This design was run with modified .lib files in place of the original ASAP7 PDK's. Gate delays, capacitances and power were changed (see the excerpt below), so these are not the results of the original ASAP7. The PDK's .lef, .gds and wire RC files are unchanged.

File: src/rtl/instr_fetch_if.sv
// Instruction-memory request/response bus between the fetch stage (master)
// and instruction memory (slave).
interface instr_fetch_if;
    logic [31:0] imAddr;
    logic        imReq;
    logic        imValid;
    logic [31:0] imData;

    modport master (
        output imAddr,
        output imReq,
        input  imValid,
        input  imData
    );

    modport slave (
        input  imAddr,
        input  imReq,
        output imValid,
        output imData
    );
endinterface

File: src/rtl/instr_fetch.sv
// Fetch stage: owns the PC, fetches over the req/valid bus, holds the word for decode.
// Optional macro ALIGN_CHECK_EN: misaligned next-PC traps into a sticky ERR state.
module instr_fetch #(
    parameter logic [31:0] RESET_PC = 32'h0000_0000
) (
    input  logic          clk,
    input  logic          rstN,
    instr_fetch_if.master im,
    output logic [31:0]   instr,
    output logic          instrValid,
    output logic [31:0]   pc,
    output logic [31:0]   linkAddr,
    input  logic          commit,
    input  logic [1:0]    pcSrcCtrl,
    input  logic [25:0]   jAddr,
    input  logic [31:0]   imm,
    input  logic [31:0]   jrTarget,
    input  logic          aluZero,
    output logic          fetchErr
);

`ifdef ALIGN_CHECK_EN
    typedef enum logic [1:0] {IDLE, FETCH, READY, ERR} state_t;
`else
    typedef enum logic [1:0] {IDLE, FETCH, READY} state_t;
`endif

    typedef enum logic [1:0] {PC_INC4 = 2'd0, PC_J = 2'd1, PC_JR = 2'd2, PC_BNE = 2'd3} pc_src_t;

    state_t      state_q, state_d;
    logic [31:0] pc_q, pc_d;
    logic [31:0] instr_q, instr_d;
    logic        valid_q, valid_d;
    logic [31:0] pc4;
    logic [31:0] target;
    logic [31:0] nextPc;
`ifdef ALIGN_CHECK_EN
    logic        err_q, err_d;
    logic        misaligned;
`endif

    always_comb begin
        pc4 = pc_q + 32'd4;
        case (pcSrcCtrl)
            PC_J:    target = {pc4[31:28], jAddr, 2'b00};
            PC_JR:   target = jrTarget;
            PC_BNE:  target = aluZero ? pc4 : pc4 + {imm[29:0], 2'b00};
            default: target = pc4;
        endcase
    end

`ifdef ALIGN_CHECK_EN
    assign nextPc     = target;
    assign misaligned = |target[1:0];
    assign fetchErr   = err_q;
`else
    assign nextPc     = {target[31:2], 2'b00};
    assign fetchErr   = 1'b0;
`endif

    always_ff @(posedge clk or negedge rstN) begin
        if (!rstN) begin
            state_q <= IDLE;
            pc_q    <= RESET_PC;
            instr_q <= '0;
            valid_q <= 1'b0;
`ifdef ALIGN_CHECK_EN
            err_q   <= 1'b0;
`endif
        end else begin
            state_q <= state_d;
            pc_q    <= pc_d;
            instr_q <= instr_d;
            valid_q <= valid_d;
`ifdef ALIGN_CHECK_EN
            err_q   <= err_d;
`endif
        end
    end

    always_comb begin
        state_d = state_q;
        pc_d    = pc_q;
        instr_d = instr_q;
        valid_d = valid_q;
`ifdef ALIGN_CHECK_EN
        err_d   = err_q;
`endif
        case (state_q)
            IDLE: state_d = FETCH;
            FETCH: begin
                if (im.imValid) begin
                    instr_d = im.imData;
                    valid_d = 1'b1;
                    state_d = READY;
                end
            end
            READY: begin
                if (commit && valid_q) begin
                    valid_d = 1'b0;
`ifdef ALIGN_CHECK_EN
                    // A bad target leaves the PC at the offending instruction.
                    if (misaligned) begin
                        err_d   = 1'b1;
                        state_d = ERR;
                    end else begin
                        pc_d    = nextPc;
                        state_d = FETCH;
                    end
`else
                    pc_d    = nextPc;
                    state_d = FETCH;
`endif
                end
            end
`ifdef ALIGN_CHECK_EN
            ERR: valid_d = 1'b0;
`endif
            default: state_d = IDLE;
        endcase
    end

    // Request is a pure state decode so asynchronous reset drops it at once.
    assign im.imReq    = (state_q == FETCH);
    assign im.imAddr   = pc_q;
    assign instr       = instr_q;
    assign instrValid  = valid_q;
    assign pc          = pc_q;
    assign linkAddr    = pc4;

endmodule
File: src/flat_wrapper.sv
// flat-port wrapper written by rule: the top's interface ports become plain ports
module instr_fetch_flat 
#(
    parameter logic [31:0] RESET_PC = 32'h0000_0000
)
  (clk, rstN, instr, instrValid, pc, linkAddr, commit, pcSrcCtrl, jAddr, imm, jrTarget, aluZero, fetchErr, im_imAddr, im_imReq, im_imValid, im_imData);
  instr_fetch_if im_i ();
  input  logic clk;
  input  logic rstN;
  output logic [31:0] instr;
  output logic instrValid;
  output logic [31:0] pc;
  output logic [31:0] linkAddr;
  input  logic commit;
  input  logic [1:0] pcSrcCtrl;
  input  logic [25:0] jAddr;
  input  logic [31:0] imm;
  input  logic [31:0] jrTarget;
  input  logic aluZero;
  output logic fetchErr;
  output wire logic [$bits(im_i.imAddr)-1:0] im_imAddr;
  output wire logic [$bits(im_i.imReq)-1:0] im_imReq;
  input wire logic [$bits(im_i.imValid)-1:0] im_imValid;
  input wire logic [$bits(im_i.imData)-1:0] im_imData;
  assign im_imAddr = im_i.imAddr;
  assign im_imReq = im_i.imReq;
  assign im_i.imValid = im_imValid;
  assign im_i.imData = im_imData;
  instr_fetch #(.RESET_PC(RESET_PC)) u_core (.clk(clk), .rstN(rstN), .im(im_i), .instr(instr), .instrValid(instrValid), .pc(pc), .linkAddr(linkAddr), .commit(commit), .pcSrcCtrl(pcSrcCtrl), .jAddr(jAddr), .imm(imm), .jrTarget(jrTarget), .aluZero(aluZero), .fetchErr(fetchErr));
endmodule
File: config.mk
export PLATFORM = asap7
export DESIGN_NAME = instr_fetch_flat
export DESIGN_NICKNAME = d
export VERILOG_FILES = /design/src/rtl/instr_fetch_if.sv /design/src/rtl/instr_fetch.sv /design/src/flat_wrapper.sv
export SDC_FILE = /design/constraint.sdc
export NUM_CORES = 1
export LEC_CHECK = 0
export BC_NLDM_LIB_FILES = /design/modified/asap7sc7p5t_AO_RVT_FF_nldm_211120.lib /design/modified/asap7sc7p5t_INVBUF_RVT_FF_nldm_220122.lib /design/modified/asap7sc7p5t_OA_RVT_FF_nldm_211120.lib /design/modified/asap7sc7p5t_SIMPLE_RVT_FF_nldm_211120.lib /design/modified/asap7sc7p5t_SEQ_RVT_FF_nldm_220123.lib
export CORE_UTILIZATION = 45
export CORNER = BC
export DETAILED_ROUTE_END_ITERATION = 6
export DONT_BUFFER_PORTS = 1
export GPL_ROUTABILITY_DRIVEN = 0
export SLEW_MARGIN = 20
export SYNTH_ARGS = -nofsm -noshare
export SYNTH_HDL_FRONTEND = slang
export SYNTH_SLANG_ARGS = --single-unit
File: constraint.sdc
# times in ps, capacitances in fF
create_clock -name clk -period 650 [get_ports clk]
set_input_delay 130 -clock clk [delete_from_list [all_inputs] [get_ports clk]]
set_output_delay 130 -clock clk [all_outputs]
set_load 1 [all_outputs]
File: asap7_excerpts/config.mk
# Some lines of asap7/config.mk
# The design's config.mk overrides what is set with ?=.
export DONT_USE_CELLS          = *x1p*_ASAP7* *xp*_ASAP7*
export DONT_USE_CELLS          += SDF* ICG*
export MIN_ROUTING_LAYER       ?= M2
export MIN_CLK_ROUTING_LAYER   ?= M4
export MAX_ROUTING_LAYER       ?= M7
File: asap7_excerpts/tech.lef
# Some lines of asap7/lef/asap7_tech_1x_201209.lef
LAYER M2
  TYPE ROUTING ;
  DIRECTION HORIZONTAL ;
  WIDTH 0.018 ;
  PITCH 0.045 0.036 ;
END M2
LAYER M3
  TYPE ROUTING ;
  DIRECTION VERTICAL ;
  PITCH 0.036 ;
  WIDTH 0.018 ;
END M3
LAYER M4
  TYPE ROUTING ;
  DIRECTION HORIZONTAL ;
  PITCH 0.048 ;
  WIDTH 0.024 ;
END M4
LAYER M5
  TYPE ROUTING ;
  DIRECTION VERTICAL ;
  PITCH 0.048 ;
  WIDTH 0.024 ;
END M5
LAYER M6
  TYPE ROUTING ;
  DIRECTION HORIZONTAL ;
  PITCH 0.064 ;
  WIDTH 0.032 ;
END M6
LAYER M7
  TYPE ROUTING ;
  DIRECTION VERTICAL ;
  PITCH 0.064 ;
  WIDTH 0.032 ;
  TYPE ROUTING ;
  DIRECTION VERTICAL ;
END M7
# Some lines of asap7/lef/asap7sc7p5t_28_R_1x_220121a.lef
SITE asap7sc7p5t
  CLASS CORE ;
  SIZE 0.054 BY 0.270 ;
END asap7sc7p5t
File: asap7_excerpts/setRC.tcl
# Some lines of asap7/setRC.tcl
# Resistance in kohm and capacitance in fF, per um of wire. Final timing uses extracted values instead.
set_layer_rc -layer M2 -resistance 4.62311E-02 -capacitance 1.84542E-01
set_layer_rc -layer M3 -resistance 3.63251E-02 -capacitance 1.53955E-01
set_layer_rc -layer M4 -resistance 2.03083E-02 -capacitance 1.89434E-01
set_layer_rc -layer M5 -resistance 1.93005E-02 -capacitance 1.71593E-01
set_layer_rc -layer M6 -resistance 1.18619E-02 -capacitance 1.76146E-01
set_layer_rc -layer M7 -resistance 1.25311E-02 -capacitance 1.47030E-01
set_wire_rc -signal -resistance 3.23151E-02 -capacitance 1.73323E-01
set_wire_rc -clock -resistance 5.13971E-02 -capacitance 1.44549E-01
File: asap7_excerpts/modified/cells.lib
/* modified .lib (not the original values) */
/* An excerpt, not the whole library; the values are the modified ones that the flow read. Cells:
   for some kinds of gate, the type with the most total area after synthesis (run 1). It also covers
   part of the worst setup path after synthesis (run 1). Some of that path's arcs have their delay
   table, with only the index points near the path's slews and loads. The other tables are samples,
   cut to their first index points. All files have the units and conditions of the first. Other
   cells, attributes and tables are omitted. */
/* /design/modified/asap7sc7p5t_AO_RVT_FF_nldm_211120.lib (modified) */
library (asap7sc7p5t_AO_RVT_FF_nldm_211120) {
  delay_model : table_lookup;
  capacitive_load_unit (1,ff);
  leakage_power_unit : "1pW";
  time_unit : "1ps";
  voltage_unit : "1V";
  nom_voltage : 0.77;
  lu_table_template (delay_template_7x7_x1) {
    variable_1 : input_net_transition;
    variable_2 : total_output_net_capacitance;
  }
  power_lut_template (power_template_7x7_x1) {
    variable_1 : input_transition_time;
    variable_2 : total_output_net_capacitance;
  }
  cell (AO21x1_ASAP7_75t_R) {
    area : 0.08748;
    leakage_power () {
      value : 60.6912;
    }
    pin (Y) {
      direction : output;
      function : "(A1 * A2) + (B)";
      max_capacitance : 46.08;
      timing () {
        related_pin : "A1";
        timing_sense : positive_unate;
        timing_type : combinational;
        cell_fall (delay_template_7x7_x1) {
          index_1 ("10, 20, 40, 80");
          index_2 ("0.72, 1.44, 2.88");
          values ( \
            "21.577, 24.5673, 29.7567", \
            "25.5175, 28.5323, 33.7315", \
            "31.283, 34.3656, 39.714", \
            "39.5453, 42.8276, 48.0911" \
          );
        }
      }
      internal_power () {
        related_pin : "B";
        when : "(!A1 * !A2)";
        rise_power (power_template_7x7_x1) {
          index_1 ("5, 10, 20");
          index_2 ("0.72, 1.44");
          values ( \
            "0.0710009, 0.0743411", \
            "0.0675917, 0.0703403", \
            "0.0655956, 0.0680871" \
          );
        }
      }
    }
    pin (A1) {
      direction : input;
      capacitance : 0.613808;
    }
    pin (A2) {
      direction : input;
      capacitance : 0.627831;
    }
    pin (B) {
      direction : input;
      capacitance : 0.628118;
    }
  }
}
/* /design/modified/asap7sc7p5t_INVBUF_RVT_FF_nldm_220122.lib (modified) */
library (asap7sc7p5t_INVBUF_RVT_FF_nldm_211120) {
  lu_table_template (delay_template_7x7_x1) {
    variable_1 : input_net_transition;
    variable_2 : total_output_net_capacitance;
  }
  cell (BUFx2_ASAP7_75t_R) {
    area : 0.0729;
    leakage_power () {
      value : 55.6663;
    }
    pin (Y) {
      direction : output;
      function : "A";
      max_capacitance : 92.16;
    }
    pin (A) {
      direction : input;
      capacitance : 0.744384;
    }
  }
  cell (BUFx3_ASAP7_75t_R) {
    area : 0.08748;
    pin (Y) {
      direction : output;
      function : "A";
      max_capacitance : 92.16;
      timing () {
        related_pin : "A";
        timing_sense : positive_unate;
        timing_type : combinational;
        cell_fall (delay_template_7x7_x1) {
          index_1 ("10, 20, 40");
          index_2 ("5.76, 11.52");
          values ( \
            "23.5435, 29.783", \
            "27.5548, 33.8109", \
            "33.8372, 40.2164" \
          );
        }
      }
    }
    pin (A) {
      direction : input;
      capacitance : 0.894632;
    }
  }
  cell (INVx1_ASAP7_75t_R) {
    area : 0.04374;
    leakage_power () {
      value : 44.358;
    }
    pin (Y) {
      direction : output;
      function : "!A";
      max_capacitance : 46.08;
      timing () {
        related_pin : "A";
        timing_sense : negative_unate;
        timing_type : combinational;
        cell_rise (delay_template_7x7_x1) {
          index_1 ("5, 10, 20");
          index_2 ("0.72, 1.44, 2.88");
          values ( \
            "6.28063, 8.66876, 13.3451", \
            "8.06795, 10.7023, 15.3576", \
            "10.5973, 14.0966, 19.6106" \
          );
        }
      }
    }
    pin (A) {
      direction : input;
      capacitance : 0.813622;
    }
  }
}
/* /design/modified/asap7sc7p5t_OA_RVT_FF_nldm_211120.lib (modified) */
library (asap7sc7p5t_OA_RVT_FF_nldm_211120) {
  lu_table_template (delay_template_7x7_x1) {
    variable_1 : input_net_transition;
    variable_2 : total_output_net_capacitance;
  }
  cell (OA21x2_ASAP7_75t_R) {
    area : 0.10206;
    leakage_power () {
      value : 156.279;
    }
    pin (Y) {
      direction : output;
      function : "(A1 * B) + (A2 * B)";
      max_capacitance : 92.16;
      timing () {
        related_pin : "A1";
        timing_sense : positive_unate;
        timing_type : combinational;
        cell_rise (delay_template_7x7_x1) {
          index_1 ("5, 10, 20");
          index_2 ("1.44, 2.88, 5.76");
          values ( \
            "20.8297, 24.2, 29.9728", \
            "22.7761, 26.1471, 31.9155", \
            "26.5077, 29.844, 35.6007" \
          );
        }
      }
    }
    pin (A1) {
      direction : input;
      capacitance : 0.853333;
    }
    pin (A2) {
      direction : input;
      capacitance : 0.894916;
    }
    pin (B) {
      direction : input;
      capacitance : 0.878123;
    }
  }
}
/* /design/modified/asap7sc7p5t_SIMPLE_RVT_FF_nldm_211120.lib (modified) */
library (asap7sc7p5t_SIMPLE_RVT_FF_nldm_250407) {
  lu_table_template (delay_template_7x7) {
    variable_1 : input_net_transition;
    variable_2 : total_output_net_capacitance;
  }
  power_lut_template (power_template_7x7) {
    variable_1 : input_transition_time;
    variable_2 : total_output_net_capacitance;
  }
  cell (AND2x2_ASAP7_75t_R) {
    area : 0.08748;
    cell_leakage_power : 58.4893;
    leakage_power () {
      value : 58.4893;
    }
    pin (Y) {
      direction : output;
      function : "(A * B)";
      max_capacitance : 92.16;
    }
    pin (A) {
      direction : input;
      capacitance : 0.769117;
    }
    pin (B) {
      direction : input;
      capacitance : 0.784735;
    }
  }
  cell (AND3x1_ASAP7_75t_R) {
    area : 0.08748;
    pin (Y) {
      direction : output;
      function : "(A * B * C)";
      max_capacitance : 46.08;
      timing () {
        related_pin : "A";
        timing_sense : positive_unate;
        timing_type : combinational;
        cell_fall (delay_template_7x7) {
          index_1 ("10, 20, 40");
          index_2 ("0.72, 1.44");
          values ( \
            "14.9533, 17.3675", \
            "17.9886, 20.4907", \
            "22.0976, 24.6985" \
          );
        }
      }
    }
    pin (A) {
      direction : input;
      capacitance : 0.888518;
    }
    pin (B) {
      direction : input;
      capacitance : 0.832928;
    }
    pin (C) {
      direction : input;
      capacitance : 0.877767;
    }
  }
  cell (MAJx2_ASAP7_75t_R) {
    area : 0.13122;
    cell_leakage_power : 125.764;
    leakage_power () {
      value : 125.764;
    }
    pin (Y) {
      direction : output;
      function : "(A * B) + (A * C) + (B * C)";
      max_capacitance : 92.16;
      timing () {
        related_pin : "A";
        timing_sense : positive_unate;
        timing_type : combinational;
        cell_rise (delay_template_7x7) {
          index_1 ("5, 10, 20");
          index_2 ("1.44, 2.88");
          values ( \
            "16.7458, 19.3366", \
            "18.2012, 20.788", \
            "21.0802, 23.6593" \
          );
        }
      }
    }
    pin (A) {
      direction : input;
      capacitance : 0.910923;
    }
    pin (B) {
      direction : input;
      capacitance : 1.72597;
    }
    pin (C) {
      direction : input;
      capacitance : 1.48634;
    }
  }
  cell (NAND2x1_ASAP7_75t_R) {
    area : 0.08748;
    cell_leakage_power : 73.753;
    leakage_power () {
      value : 73.753;
    }
    pin (Y) {
      direction : output;
      function : "(!A) + (!B)";
      max_capacitance : 46.08;
    }
    pin (A) {
      direction : input;
      capacitance : 1.54294;
    }
    pin (B) {
      direction : input;
      capacitance : 1.54519;
    }
  }
  cell (NAND3x1_ASAP7_75t_R) {
    area : 0.16038;
    pin (Y) {
      direction : output;
      function : "(!A) + (!B) + (!C)";
      max_capacitance : 46.08;
      timing () {
        related_pin : "B";
        timing_sense : negative_unate;
        timing_type : combinational;
        cell_fall (delay_template_7x7) {
          index_1 ("20, 40");
          index_2 ("1.44, 2.88");
          values ( \
            "10.4548, 13.7875", \
            "12.3912, 16.458" \
          );
        }
      }
    }
    pin (A) {
      direction : input;
      capacitance : 2.03157;
    }
    pin (B) {
      direction : input;
      capacitance : 1.9762;
    }
    pin (C) {
      direction : input;
      capacitance : 1.90678;
    }
  }
  cell (NOR2x1_ASAP7_75t_R) {
    area : 0.08748;
    cell_leakage_power : 44.9554;
    leakage_power () {
      value : 44.9554;
    }
    pin (Y) {
      direction : output;
      function : "(!A * !B)";
      max_capacitance : 46.08;
      timing () {
        related_pin : "A";
        timing_sense : negative_unate;
        timing_type : combinational;
        cell_rise (delay_template_7x7) {
          index_1 ("5, 10");
          index_2 ("0.72, 1.44");
          values ( \
            "6.72714, 8.60009", \
            "7.93548, 9.86821" \
          );
        }
      }
    }
    pin (A) {
      direction : input;
      capacitance : 1.26375;
    }
    pin (B) {
      direction : input;
      capacitance : 1.28086;
    }
  }
  cell (OR3x1_ASAP7_75t_R) {
    area : 0.08748;
    cell_leakage_power : 56.7892;
    leakage_power () {
      value : 56.7892;
    }
    pin (Y) {
      direction : output;
      function : "(A) + (B) + (C)";
      max_capacitance : 46.08;
    }
    pin (A) {
      direction : input;
      capacitance : 0.92171;
    }
    pin (B) {
      direction : input;
      capacitance : 0.864594;
    }
    pin (C) {
      direction : input;
      capacitance : 0.911238;
    }
  }
  cell (OR4x1_ASAP7_75t_R) {
    area : 0.10206;
    pin (Y) {
      direction : output;
      function : "(A) + (B) + (C) + (D)";
      max_capacitance : 46.08;
      timing () {
        related_pin : "D";
        timing_sense : positive_unate;
        timing_type : combinational;
        cell_fall (delay_template_7x7) {
          index_1 ("10, 20");
          index_2 ("0.72, 1.44, 2.88");
          values ( \
            "45.714, 50.7175, 58.899", \
            "48.3348, 53.3521, 61.5332" \
          );
        }
      }
    }
    pin (A) {
      direction : input;
      capacitance : 0.926271;
    }
    pin (B) {
      direction : input;
      capacitance : 0.865239;
    }
    pin (C) {
      direction : input;
      capacitance : 0.863391;
    }
    pin (D) {
      direction : input;
      capacitance : 0.888925;
    }
  }
  cell (TIEHIx1_ASAP7_75t_R) {
    area : 0.04374;
    cell_leakage_power : 0.709174;
    leakage_power () {
      value : 0.709174;
    }
    pin (H) {
      direction : output;
      function : "1";
    }
  }
  cell (XNOR2x2_ASAP7_75t_R) {
    area : 0.16038;
    cell_leakage_power : 194.5;
    leakage_power () {
      value : 194.5;
    }
    pin (Y) {
      direction : output;
      function : "(A * B) + (!A * !B)";
      max_capacitance : 92.16;
      timing () {
        related_pin : "B";
        timing_sense : non_unate;
        timing_type : combinational;
        cell_rise (delay_template_7x7) {
          index_1 ("20, 40");
          index_2 ("5.76, 11.52");
          values ( \
            "45.7683, 57.3014", \
            "51.1414, 62.6752" \
          );
        }
      }
      internal_power () {
        related_pin : "B";
        rise_power (power_template_7x7) {
          index_1 ("5, 10");
          index_2 ("1.44, 2.88");
          values ( \
            "1.03782, 1.0542", \
            "1.02791, 1.0433" \
          );
        }
      }
    }
    pin (A) {
      direction : input;
      capacitance : 1.34198;
    }
    pin (B) {
      direction : input;
      capacitance : 1.25778;
    }
  }
}
/* /design/modified/asap7sc7p5t_SEQ_RVT_FF_nldm_220123.lib (modified) */
library (asap7sc7p5t_SEQ_RVT_FF_nldm_220123) {
  lu_table_template (delay_template_7x7) {
    variable_1 : input_net_transition;
    variable_2 : total_output_net_capacitance;
  }
  power_lut_template (passive_power_template_7x1) {
    variable_1 : input_transition_time;
  }
  cell (DFFASRHQNx1_ASAP7_75t_R) {
    area : 0.37908;
    leakage_power () {
      value : 144.91;
    }
    pin (QN) {
      direction : output;
      function : "IQN";
      max_capacitance : 46.08;
      timing () {
        related_pin : "CLK";
        timing_sense : non_unate;
        timing_type : rising_edge;
        cell_fall (delay_template_7x7) {
          index_1 ("5, 10");
          index_2 ("1.44, 2.88, 5.76");
          values ( \
            "45.698, 52.835, 63.7206", \
            "47.435, 54.5728, 65.4551" \
          );
        }
      }
    }
    pin (CLK) {
      direction : input;
      capacitance : 0.523278;
      internal_power () {
        when : "(!D * !RESETN * !SETN * !QN)";
        rise_power (passive_power_template_7x1) {
          index_1 ("5, 10");
          values ( \
            "0.24753, 0.243948" \
          );
        }
      }
    }
    pin (D) {
      direction : input;
      capacitance : 0.648366;
    }
    pin (RESETN) {
      direction : input;
      capacitance : 0.835025;
    }
    pin (SETN) {
      direction : input;
      capacitance : 1.21104;
    }
    ff (IQN,IQNN) {
      clear : "!SETN";
      clocked_on : "CLK";
      next_state : "!D";
      preset : "!RESETN";
    }
  }
}
The following results are with the modified .lib, not the original.
==> Word-level counts from Yosys, hierarchy flattened <==
Cells that the tools add are included.
{ "word_totals": {"in_bits": 129, "reg_bits": 65, "output_inout_bits": 131, "elab_cells": 28} }
{ "classes": {"n_eq_ne": 7, "add_sub_neg": 2, "mux": 8, "n_reduce_logical": 7} }
{ "op_table": {"columns": ["operator", "count"], "rows": [
  ["$pmux W32 S3", 1],
  ["$add A32 B3 Y32 const B", 1],
  ["$add A32 B32 Y32", 1],
  ["$mux W32", 1],
  ["$eq A2 B2 Y1 const B", 3],
  ["$pmux W2 S3", 1],
  ["$reduce_and A2 Y1", 3],
  ["$eq A2 B1 Y1 const B", 2],
  ["$mux W2", 2],
  ["$ne A2 B1 Y1 const B", 2],
  ["$reduce_and A3 Y1", 1],
  ["$logic_not A2 Y1", 1],
  ["$mux W1", 2],
  ["$pmux W1 S2", 1],
  ["$reduce_bool A2 Y1", 1],
  ["$logic_and A1 B1 Y1", 1]
]} }

==> Logic depth before layout (Yosys ltp) <==
Gate-level depths: netlist (run 1).
{ "depth": {"word_depth": 4, "ltp_mapped": 14, "mapped_depth_nobuf": 13} }

==> Least setup slack after synthesis (run 1) <==
Ideal clock, no wire load.
{ "synth_path": {"kind": "register to register", "start": "reg u_core.pc_q[2] (netlist: u_core.im.imAddr[2])", "end": "reg u_core.pc_q[31] (netlist: u_core.im.imAddr[31])", "setup_ps": 17.9, "setup_slack_ps": 21.3, "required_ps": 632.1, "arrival_ps": 610.8, "path_buffers": 2, "path_stages_with_launch": 14, "synth_period_minus_slack_ps": 628.7, "path_cell_list": "DFFASRHQNx1 -> BUFx3 -> OR5x1 -> OR3x2 -> OR5x1 -> BUFx3 -> OR3x1 -> XNOR2x2 -> XOR2x2 -> NAND3x1 -> OR4x1 -> AO21x1 -> AND3x1 -> AOI211x1"} }
{ "synth_between": {"elab_chain_len": 4} }
{ "synth_lines": {"columns": ["element", "line_no", "rtl"], "rows": [
  ["start, declared", "instr_fetch.sv:31", "logic [31:0] pc_q, pc_d;"],
  ["start signal, assigned", "instr_fetch.sv:72", "pc_q <= pc_d;"],
  ["$add A32 B3 Y32", "instr_fetch.sv:43", "pc4 = pc_q + 32'd4;"],
  ["net linkAddr[29]", "flat_wrapper.sv:13", "output logic [31:0] linkAddr;"],
  ["$add A32 B32 Y32", "instr_fetch.sv:47", "PC_BNE: target = aluZero ? pc4 : pc4 + {imm[29:0], 2'b00};"],
  ["$mux W32", "instr_fetch.sv:47", null],
  ["$pmux W32 S3", "instr_fetch.sv:44", "case (pcSrcCtrl)"]
]} }
The timed path passes the listed nets, and every way through them passes these cells.
A chain may end at the register's enable or synchronous reset.

==> Worst setup path after layout (run 1) <==
{ "layout_path": {"start": "reg u_core.pc_q[13] (netlist: u_core.im.imAddr[13])", "end": "out linkAddr[31]"} }
{ "layout_between": {"elab_chain_len": 1} }
{ "layout_lines": {"columns": ["element", "line_no"], "rows": [
  ["$add A32 B3 Y32", "instr_fetch.sv:43"],
  ["end, declared", "flat_wrapper.sv:13"]
]} }
No other way between the ends.

==> Cells and area after synthesis (run 1), for the excerpt's cell types <==
{ "synth_cells_by_type": {"columns": ["cell_type", "count", "total_area_um2"], "rows": [
  ["DFFASRHQNx1", 65, 24.640],
  ["XNOR2x2", 68, 10.906],
  ["AO21x1", 112, 9.798],
  ["BUFx2", 90, 6.561],
  ["NOR2x1", 61, 5.336],
  ["INVx1", 113, 4.943],
  ["AND2x2", 53, 4.636],
  ["OA21x2", 41, 4.184],
  ["OR3x1", 43, 3.762],
  ["AND3x1", 37, 3.237],
  ["NAND2x1", 37, 3.237],
  ["MAJx2", 17, 2.231],
  ["OR4x1", 21, 2.143],
  ["NAND3x1", 10, 1.604],
  ["BUFx3", 7, 0.612],
  ["TIEHIx1", 1, 0.044],
  ["other types (26)", 215, 29.524],
  ["total", 991, 117.398]
]} }

==> Cell delays on the worst setup path before layout (run 1) <==
Ideal clock, no wire load.
{ "synth_launch": {"kind": "register to register", "launch_clock_arrival_ps": 0.0} }
{ "synth_path_arcs": {"columns": ["cell_type", "pins", "edges", "input_slew_ps", "load_cap_fF", "arc_delay_ps"], "rows": [
  ["DFFASRHQNx1", "CLK to QN", "rise to fall", 0.0, 1.89, 46.2],
  ["BUFx3", "A to Y", "fall to fall", 24.3, 10.85, 34.5],
  ["OR5x1", "A to Y", "fall to fall", 27.5, 4.04, 73.0],
  ["OR3x2", "A to Y", "fall to fall", 49.4, 4.07, 68.1],
  ["OR5x1", "D to Y", "fall to fall", 30.8, 0.89, 62.4],
  ["BUFx3", "A to Y", "fall to fall", 22.1, 9.04, 31.8],
  ["OR3x1", "C to Y", "fall to fall", 23.7, 2.03, 47.2],
  ["XNOR2x2", "B to Y", "fall to rise", 27.5, 8.88, 54.0],
  ["XOR2x2", "B to Y", "rise to rise", 45.5, 2.81, 53.9],
  ["NAND3x1", "B to Y", "rise to fall", 20.2, 1.78, 11.3],
  ["OR4x1", "D to Y", "fall to fall", 16.3, 2.64, 59.2],
  ["AO21x1", "A1 to Y", "fall to fall", 34.1, 2.38, 36.1],
  ["AND3x1", "A to Y", "fall to fall", 21.2, 0.97, 19.1],
  ["AOI211x1", "B to Y", "fall to rise", 10.0, 0.65, 14.0]
]} }
{ "synth_capture": {"arrival_ps": 610.8, "required_ps": 632.1, "setup_slack_ps": 21.3} }

The following results are with the modified .lib, not the original.
==> impl_metrics.tcl, run 1 <==
set metrics [dict create \
    outcome "finished, final reports clean" \
    clock.fmax_mhz 1580 \
    crit_type "reg2out" \
    arrival_ps 504 \
    fp-row-count 59 \
    overflow 0 \
    post-route-min-period_ps 634 \
    p_switching_w 0.000836 \
    place_area_um2 120 \
    first_pass_iters 6 \
    final_core_util 0.474 \
    ctsHoldBuffers 0 \
    port_buffers 0 \
    setup-tns-final_ps 0 \
    grt_max_degree 66 \
    cts_tree "done" \
    dr_wl_m4_um 385 \
    viasPerCell 8.22 \
    design_area_um2 122 \
    ys_types 42 \
    core_area_um2 256 \
    num_antenna_cells 0 \
    cts_buffers 9 \
    setup_viol 0 \
    crit_path_start_kind "register" \
    drt_iter0_drc 225 \
    power_leakage_nw 63.8 \
    crit-reg2reg-launch "u_core.im.imAddr[2]" \
    ir_worst_vdd_mv 4.65 \
    reg2reg_depth 13 \
    cts_root_buf "BUFx4" \
    yosys_register_bits 65 \
    synth_area_um2 117 \
    final.setup_skew_ps 5.70 \
    syn_avg_cell_area_um2 0.118 \
    cts.sinks 65 \
    drive_above_1_share 0.310 \
    m2Wirelength_um 1140 \
    crit_required_ps 520 \
    netlist_instances 991 \
    crit_start "u_core.im.imAddr[13]" \
    path_clk_slew_ps 27 \
    syn2layout_area_growth_pct 3.54 \
    hold_ws_ps 36.5 \
    synth_ff_type "DFFASRHQNx1" \
    final_max_slew_viol_count 0 \
    die-width_um 18.2 \
    clk_latency_ps 69 \
    die_area_um2 329 \
    ys_seq_area_frac 0.210 \
    crit_end "linkAddr[31]" \
    pwr-share-comb 0.737 \
    grt_usage 0.110 \
    p_int_w 0.000623 \
    wl_m3_um 1390 \
    seq_power_share 0.190 \
    hold_path.class "in2async" \
    grt_pass1_vias 8229 \
    tightest_slew_ps 231 \
    ios 260 \
    timing.rr.end "u_core.im.imAddr[31]" \
    async_flop_share 1.00 \
    drv_cap 0 \
    slew_headroom 0.278 \
    ctsLongestPathBuffers 2 \
    critPathMaxFanout 6 \
    die_y_um 18.2 \
    grt_pass1_wl_um 4530 \
    ys_warn_count 1 \
    h-tree-depth 3 \
    drc 0 \
    p_clk_frac 0.073 \
    fin_total_pwr_w 0.00146 \
    wire_per_inst_um 2.72 \
    hpwlAfterDp_um 2350 \
    postRouteAntennaNets 0 \
    start_util 0.458 \
    rsz0062_at_grt "false" \
    end_kind "primary output" \
    hold_violations 0 \
    sw_frac_of_total 0.573 \
    power_density_nw_per_um2 12000 \
    period_share 0.975 \
    drt_wl_total_um 3090 \
    fin_nets 1143 \
    r2r_slack_ps 23 \
    vias 9333 \
]
[state kept, by name, indices dropped and copies added (netlist names)]
register	flops
u_core.instr	32
u_core.im.imAddr	30
u_core.state_q	2
u_core.instrValid	1
[metrics by stage]
step,cells,worst slack [ps]
5_1_grt,1135,1.18
3_3_place_gp,1115,29.8
4_1_cts,1131,3.96
2_1_floorplan,1061,21.3
6_report,1135,16.2
3_5_place_dp,1115,27.3
[area by class of cell]
type	count	area (um2)
fill	1464	135
multi-input combinational	713	80.5
sequential	65	24.6
inverter	113	4.94
tap	118	3.44
timing repair buffer	38	3.38
tie	72	3.15
clock buffer	9	0.919
clock inverter	7	0.583
[routing by layer]
layer  vias up  part of all wire  global-route usage
M7           -                 0                   0
M3         621              0.45               0.211
M5           0             0.056              0.0361
M4         180              0.12              0.0406
M6           0                 0                   0
M2        5141              0.37               0.254
M1        3391                 -                   -
[placed cells by master, fill, tap and decap left out, types with 9 or more instances in the layout]
master	n
AND2x2	53
AND3x1	36
AND4x1	9
AO21x1	112
AO221x1	20
AO22x1	10
AOI211x1	12
AOI21x1	25
AOI221x1	11
BUFx3	37
BUFx4	9
DFFASRHQNx1	65
INVx1	113
MAJx2	17
NAND2x1	37
NAND3x1	10
NOR2x1	61
NOR3x1	12
OA211x2	31
OA21x2	41
OAI21x1	17
OR2x2	20
OR3x1	43
OR4x1	20
TIEHIx1	65
XNOR2x2	68
[worst max-delay path, cell delays in order, from the launching register on]
cell,delay [ps]
DFFASRHQNx1,66
OR4x1,73
OR3x2,60
OR5x2,89
OR4x1,63
OR2x2,41
XNOR2x2,42
[repair_timing]
action,CTS,global route
gates resized for setup,1,0
endpoints found under the setup margin,1,1
hold endpoints to repair,0,0
pin swaps,0,3
setup buffers,0,4
[synthesized netlist by cell type (all sizes together) (2+ instances only)]
library cell    n  share of area
OR2            20          0.015
XOR2            6         0.0082
AOI211         12          0.018
OA211          31          0.031
OAI21          17          0.017
AOI221         11          0.019
OA221           3         0.0060
XNOR2          68          0.093
INV           113          0.042
OR3            44          0.033
NOR2           61          0.045
MAJ            17          0.019
AND2           53          0.039
FA              2         0.0035
AND4            9         0.0078
OA22            6         0.0075
AO32            3         0.0030
OR5             5         0.0050
OA21           41          0.036
OA31            6          0.011
NOR3           12          0.016
DFFASRHQN      65           0.21
BUF            98          0.062
AOI21          25          0.025
AO21          112          0.083
AO31            3         0.0060
AOI22           7         0.0087
OR4            21          0.018
AO22           10          0.011
NAND2          37          0.028
NAND3          10          0.014
AO221          20          0.025
AND3           37          0.028
[kinds of logic after synthesis]
logic type,Yosys count,share of synthesized area
other,2,0.000745
adder cells (fa/ha/maj),19,0.0225
AO/OA/AOI/OAI,310,0.312
flip-flops,65,0.210
buffers and inverters,211,0.104
AND/OR/NAND/NOR,310,0.250
XOR/XNOR,74,0.101
[power groups by stage]
| stage | clock network [W] | registers (W) | logic [W] |
|---|---|---|---|
| 2_1_floorplan | 0 | 0.000267 | 0.000997 |
| 3_3_place_gp | 0 | 0.000280 | 0.00107 |
| 3_5_place_dp | 0 | 0.000281 | 0.00107 |
| 4_1_cts | 0.000110 | 0.000277 | 0.00108 |
| 5_1_grt | 0.000113 | 0.000283 | 0.00112 |
| 6_report | 0.000107 | 0.000278 | 0.00108 |
[how the worst min path moves through the flow]
stage	start	endpoint	slack, ps	cells after the start
after floorplan	u_core.im.imAddr[15]	u_core.im.imAddr[15]	49	1
after global placement	u_core.im.imAddr[15]	u_core.im.imAddr[15]	53	1
after detailed placement	u_core.im.imAddr[15]	u_core.im.imAddr[15]	53	1
after CTS	rstN	u_core.instr[16]	34	0
after global routing	rstN	u_core.instr[13]	31	0
final	rstN	u_core.instr[16]	36	0
(Power assumes the default switching activity.)
==> run 2: changes to the inputs <==
--- a/config.mk
+++ b/config.mk
@@ -5,13 +5,13 @@
 export SDC_FILE = /design/constraint.sdc
 export NUM_CORES = 1
 export LEC_CHECK = 0
+export ABC_AREA = 1
 export BC_NLDM_LIB_FILES = /design/modified/asap7sc7p5t_AO_RVT_FF_nldm_211120.lib /design/modified/asap7sc7p5t_INVBUF_RVT_FF_nldm_220122.lib /design/modified/asap7sc7p5t_OA_RVT_FF_nldm_211120.lib /design/modified/asap7sc7p5t_SIMPLE_RVT_FF_nldm_211120.lib /design/modified/asap7sc7p5t_SEQ_RVT_FF_nldm_220123.lib
 export CORE_UTILIZATION = 45
 export CORNER = BC
 export DETAILED_ROUTE_END_ITERATION = 6
 export DONT_BUFFER_PORTS = 1
 export GPL_ROUTABILITY_DRIVEN = 0
-export SLEW_MARGIN = 20
 export SYNTH_ARGS = -nofsm -noshare
 export SYNTH_HDL_FRONTEND = slang
 export SYNTH_SLANG_ARGS = --single-unit
The following results are with the modified .lib, not the original.
==> run 2 against run 1 <==
Compared with the run above: power up 10%; synthesized cell count up 7.7%; register-to-register slack better by 110 ps; critical path type unchanged; first-iteration DRC count down 18%; hold slack lost 0.67 ps; global-route usage is 0.19 points lower; clock power grew 6%; sequential power is 4% higher; flip-flop and latch count is the same; sequential share of layout area decreased by 0.46 points.
==> impl_metrics.tcl, run 2 <==
set metrics [dict create \
    outcome "finished, final reports clean" \
    grt_pass1_wl_um 4530 \
    synth_fa_ha_area_frac 0.0175 \
    async_flop_share 1.00 \
    crit_required_ps 520 \
    wl_m3_um 1400 \
    arrival_ps 394 \
    crit_type "reg2out" \
    ctsLongestPathBuffers 2 \
    syn_avg_cell_area_um2 0.113 \
    fp-row-count 60 \
    fin_total_pwr_w 0.00161 \
    grt_max_degree 66 \
    overflow 0 \
    cts_root_buf "BUFx4" \
    ys_types 41 \
    postRouteAntennaNets 0 \
    cp_cell_sequence "NOR2x2 > NAND2x2 > NOR2x2 > NAND2x2 > NOR2x2 > AND2x2 > XOR2x2" \
    postCtsSetupBuffers 0 \
    die_area_um2 338 \
    hpwlAfterDp_um 2480 \
    synth_area_um2 121 \
    dr_wl_m4_um 348 \
    critPathMaxFanout 7 \
    yosys.area.top_type "DFFASRHQNx1" \
    ys_seq_area_frac 0.204 \
    fin_nets 1215 \
    critical_path.most_common_cell "NOR2x2" \
    power_leakage_nw 63.7 \
    mostFrequentLayoutCell "NOR2x1" \
    syn2layout_area_growth_pct 2.78 \
    h-tree-depth 3 \
    synth_comb_area_leader "simple AND/OR/NAND/NOR gates" \
    largest_register_ffs 32 \
    period_share 0.805 \
    start_util 0.457 \
    synth_ff_type "DFFASRHQNx1" \
    power_density_nw_per_um2 12900 \
    yosysMostFrequentCell "NOR2x1" \
    reg2reg_depth 19 \
    clock.fmax_mhz 1910 \
    crit_path_max_incr_delay_ps 78 \
    rsz0062_at_grt "false" \
    cts_resized 0 \
    vias 8741 \
    synthDominantCellAreaShare 0.204 \
    first_pass_iters 4 \
    ys_top_cells_by_count "NOR2x1 (243), INVx1 (146), NAND2x1 (110), AO21x1 (76), DFFASRHQNx1 (65)" \
    mostFrequentLayoutCells "NOR2x1 (243), INVx1 (145), NAND2x1 (110), AO21x1 (76)" \
    wire_per_inst_um 2.56 \
    pre_cts_ws_ps 138 \
    cp_slowest_cell "DFFASRHQNx1" \
    setup_viol 0 \
    synth_compound_area_frac 0.216 \
    crit_path_start_kind "register" \
    tightest_slew_ps 179 \
    cts_buffers 9 \
    timing.rr.end "u_core.im.imAddr[22]" \
    drt_iter0_drc 185 \
    grt_pass1_vias 7972 \
    ios 260 \
    post-route-min-period_ps 524 \
    hold_violations 0 \
    setup-tns-final_ps 0 \
    ys_warn_count 1 \
    die-width_um 18.4 \
    grt_usage 0.108 \
    port_buffers 0 \
    final_core_util 0.469 \
    crit_start "u_core.im.imAddr[2]" \
    drv_cap 0 \
    viasPerCell 7.23 \
    yosys_register_bits 65 \
    crit-reg2reg-launch "u_core.im.imAddr[2]" \
    yosys-top-cells-area "DFFASRHQNx1 (20%), NOR2x1 (18%), NAND2x1 (8.0%)" \
    end_kind "primary output" \
    clk_latency_ps 69 \
    layout_setup_ws_ps 126 \
    netlist_instances 1067 \
    m2Wirelength_um 1180 \
    slew_headroom 0.441 \
    drive_above_1_share 0.173 \
    ir_worst_vdd_mv 4.21 \
    fillers 1567 \
    path_clk_slew_ps 28 \
    yosys.area_share.simple 0.422 \
    final.setup_skew_ps 5.50 \
    yosys.area_share.xor_xnor 0.0339 \
    drt_wl_total_um 3100 \
    cts.sinks 65 \
    r2r_slack_ps 131 \
    core_area_um2 265 \
    hold_path.class "in2async" \
    final_max_slew_viol_count 0 \
    crit_end "linkAddr[31]" \
    cts_tree "done" \
    ctsHoldBuffers 0 \
    drc 0 \
    num_antenna_cells 0 \
    die_y_um 18.4 \
]
==> run 2: cell types whose count changed after synthesis, moves of 31 or more <==
cell and delta:
AO21x1 -36, NOR2x1 +182, AND2x2 -46, INVx1 +33
OR3x1 -43, OA211x2 -31, AOI21x1 +35, NAND2x1 +73
NOR2x2 +53, XNOR2x2 -65, AND3x1 -32
==> run 2: report_power, final <==
group	internal [W]	switching (W)
registers	0.000194	0.0000943
logic	0.000330	0.000875
clock network	0.0000337	0.0000789
total	0.000557	0.00105
==> run 2: cells by family (layout without fill, tap and decap cells) <==
logic type,count (synthesis),count (layout)
xor+xnor,25,25
buf+inv,233,185
flops,65,65
compound gates,236,236
simple gates,491,491
other cells,2,72
fa+ha+maj,15,15
==> run 2: worst min-delay path by stage <==
stage | end | cells after the start | slack, ps
after detailed placement | u_core.state_q[0] | 1 | 55
after global routing | u_core.im.imAddr[6] | 0 | 31
after global placement | u_core.state_q[0] | 1 | 56
final | u_core.im.imAddr[6] | 0 | 36
after CTS | u_core.im.imAddr[6] | 0 | 35
after floorplan | u_core.im.imAddr[22] | 1 | 50
==> run 2: final cells by class <==
cell class,count,area [um2],area share
Multi-Input combinational cell,767,83.4,0.670
Sequential cell,65,24.6,0.198
Inverter,165,7.57,0.0608
Tap cell,120,3.50,0.0281
Tie cell,72,3.15,0.0253
Clock buffer,9,0.919,0.00738
Clock inverter,7,0.860,0.00692
Timing Repair Buffer,4,0.350,0.00281
==> run 2: metrics by stage <==
| stage | cell area, um2 | hold WS (ps) | cells |
|---|---|---|---|
| 6_report | 124 | 35.8 | 1209 |
| 5_1_grt | 124 | 31.3 | 1209 |
| 3_3_place_gp | 123 | 55.6 | 1193 |
| 4_1_cts | 124 | 34.7 | 1209 |
| 3_5_place_dp | 123 | 55.0 | 1193 |
| 2_1_floorplan | 124 | 50.3 | 1137 |
==> run 2: layer usage <==
metal,vias to the layer above,track usage,share of wire
M7,-,0,0
M6,0,0,0
M5,0,0.0385,0.057
M4,158,0.0427,0.11
M3,552,0.205,0.45
M2,4731,0.245,0.38
M1,3300,-,-
==> run 2: worst max-delay path, delay by kind of cell, from the launching register on <==
family	cells	cell delay (ps)
flip-flops	1	78
AND/OR/NAND/NOR	6	186
XOR/XNOR	1	51
==> run 3: changes to the inputs <==
==> constraint.sdc (replaced) <==
# times in ps, capacitances in fF
create_clock -name clk -period 520 [get_ports clk]
set_input_delay 104 -clock clk [delete_from_list [all_inputs] [get_ports clk]]
set_output_delay 104 -clock clk [all_outputs]
set_load 1 [all_outputs]
The following results are with the modified .lib, not the original.
==> run 3 against run 2 <==
Compared with the run above: hold slack worse by 25 ps; setup slack got worse by 89 ps; critical path depth rose by 12; flip-flop and latch count is the same; non-clock buffer count up 4; cell count increased by 0.33%; first-iteration DRC count rose by 32%; largest cell class unchanged; highest routed layer unchanged.
==> impl_metrics.tcl, run 3 (same netlist as run 2, synthesis figures left out) <==
set metrics [dict create \
    design_area_um2 125 \
    port_buffers 0 \
    setup_viol 0 \
    arrival_ps 533 \
    final.setup_skew_ps 4.85 \
    wire_per_inst_um 2.56 \
    num_antenna_cells 0 \
    cts_tree "done" \
    end_kind "register" \
    die_y_um 18.4 \
    cts_root_buf "BUFx4" \
    largest_register_ffs 32 \
    rsz0062_at_grt "false" \
    grt_pass1_wl_um 4530 \
    crit_type "reg2reg" \
    crit_path_start_kind "register" \
    vias 8804 \
    grt_usage 0.108 \
    outcome "finished, final reports clean" \
    slew_headroom 0.435 \
    crit_required_ps 570 \
    postCtsSetupBuffers 0 \
    mostFrequentLayoutCells "NOR2x1 (243), INVx1 (145), NAND2x1 (110), AO21x1 (76)" \
    drive_above_1_share 0.176 \
    pwr-share-comb 0.755 \
    hold_path.class "in2async" \
    power_density_nw_per_um2 16100 \
    fp-row-count 60 \
    cts.sinks 65 \
    fillers 1533 \
    clk_latency_ps 68 \
    p_clk_frac 0.070 \
    start_util 0.457 \
    cts_buffers 9 \
    p_switching_w 0.00131 \
    setup-tns-final_ps 0 \
    viasPerCell 7.26 \
    hold_violations 0 \
    cts_resized 0 \
    drv_cap 0 \
    h-tree-depth 3 \
    core_area_um2 265 \
    postRouteAntennaNets 0 \
    ir_worst_vdd_mv 5.41 \
    seq_power_share 0.175 \
    die-width_um 18.4 \
    tightest_slew_ps 181 \
    p_int_w 0.000701 \
    mostFrequentLayoutCell "NOR2x1" \
    ctsLongestPathBuffers 2 \
    fin_nets 1219 \
    period_share 0.928 \
    drt_wl_total_um 3100 \
    sw_frac_of_total 0.651 \
    first_pass_iters 4 \
    die_area_um2 338 \
    syn2layout_area_growth_pct 3.47 \
    clock.fmax_mhz 2070 \
    critPathMaxFanout 7 \
    post-route-min-period_ps 483 \
    hpwlAfterDp_um 2510 \
    power_leakage_nw 63.9 \
    path_clk_slew_ps 27 \
    drc 0 \
    grt_max_degree 66 \
    ctsHoldBuffers 0 \
    drt_iter0_drc 244 \
    ios 260 \
    overflow 0 \
    place_area_um2 123 \
    final_max_slew_viol_count 0 \
    grt_pass1_vias 7981 \
]
[run 3: area by class of cell]
| cell class | count | area (um2) | area share |
|---|---|---|---|
| clock buffer | 9 | 0.919 | 0.00734 |
| clock inverter | 7 | 1.28 | 0.0102 |
| inverter | 165 | 7.57 | 0.0604 |
| multi-input combinational | 767 | 83.4 | 0.666 |
| sequential | 65 | 24.6 | 0.197 |
| tap | 120 | 3.50 | 0.0279 |
| tie | 72 | 3.15 | 0.0252 |
| timing repair buffer | 8 | 0.758 | 0.00605 |
[run 3: metal layers]
metal / up-vias / routed length, um / global-route usage
M7: - / 0 / 0
M6: 0 / 0 / 0
M5: 0 / 194 / 0.0404
M4: 173 / 328 / 0.0421
M3: 543 / 1400 / 0.208
M2: 4781 / 1180 / 0.241
M1: 3307 / - / -
[run 3: stage by stage]
step	hold WS [ps]	power (W)	std cells	worst slack, ps	util
after floorplan	50.3	0.00178	1137	81.7	-
after global placement	55.5	0.00187	1197	46.8	0.464
after detailed placement	55.3	0.00188	1197	44.2	0.464
after CTS	8.42	0.00202	1213	37.4	0.472
after global routing	5.96	0.00210	1213	22.2	0.472
final	11.2	0.00201	1213	37.3	0.472
[run 3: power groups by stage]
stage | sequential, W | clock (W) | combinational, W
floorplan | 0.000346 | 0 | 0.00143
global placement | 0.000356 | 0 | 0.00152
detailed placement | 0.000358 | 0 | 0.00152
CTS | 0.000353 | 0.000144 | 0.00153
global route | 0.000360 | 0.000150 | 0.00159
finish | 0.000352 | 0.000141 | 0.00152
[run 3: path summary, 6_finish.rpt]
kind | startpoint | end | slack, ps | cells after the start
max reg2reg | u_core.im.imAddr[6] | u_core.im.imAddr[22] | 37 | 19
max in group asynchronous | rstN | u_core.im.imAddr[29] | 479 | 0
min reg2reg | u_core.state_q[0] | u_core.state_q[0] | 56 | 1
min | rstN | u_core.im.imAddr[7] | 11 | 0
max | u_core.im.imAddr[6] | u_core.im.imAddr[22] | 37 | 19
min in group clk | im_imData[10] | u_core.instr[10] | 35 | 1
[run 3: critical path, stage by stage (launching register included)]
cell and delay, ps:
DFFASRHQNx1 84, NOR2x1 19, NAND2x1 22, NOR2x2 31
NAND2x2 38, NOR2x2 23, NOR2x2 16, NOR2x2 18
NOR2x1 12, NOR2x1 20, NAND2x1 22, INVx2 13
NAND2x1 18, INVx2 13, NAND2x1 11, NOR2x1 21
NOR2x1 18, AND2x2 23, OAI21x1 11, AOI22x1 17
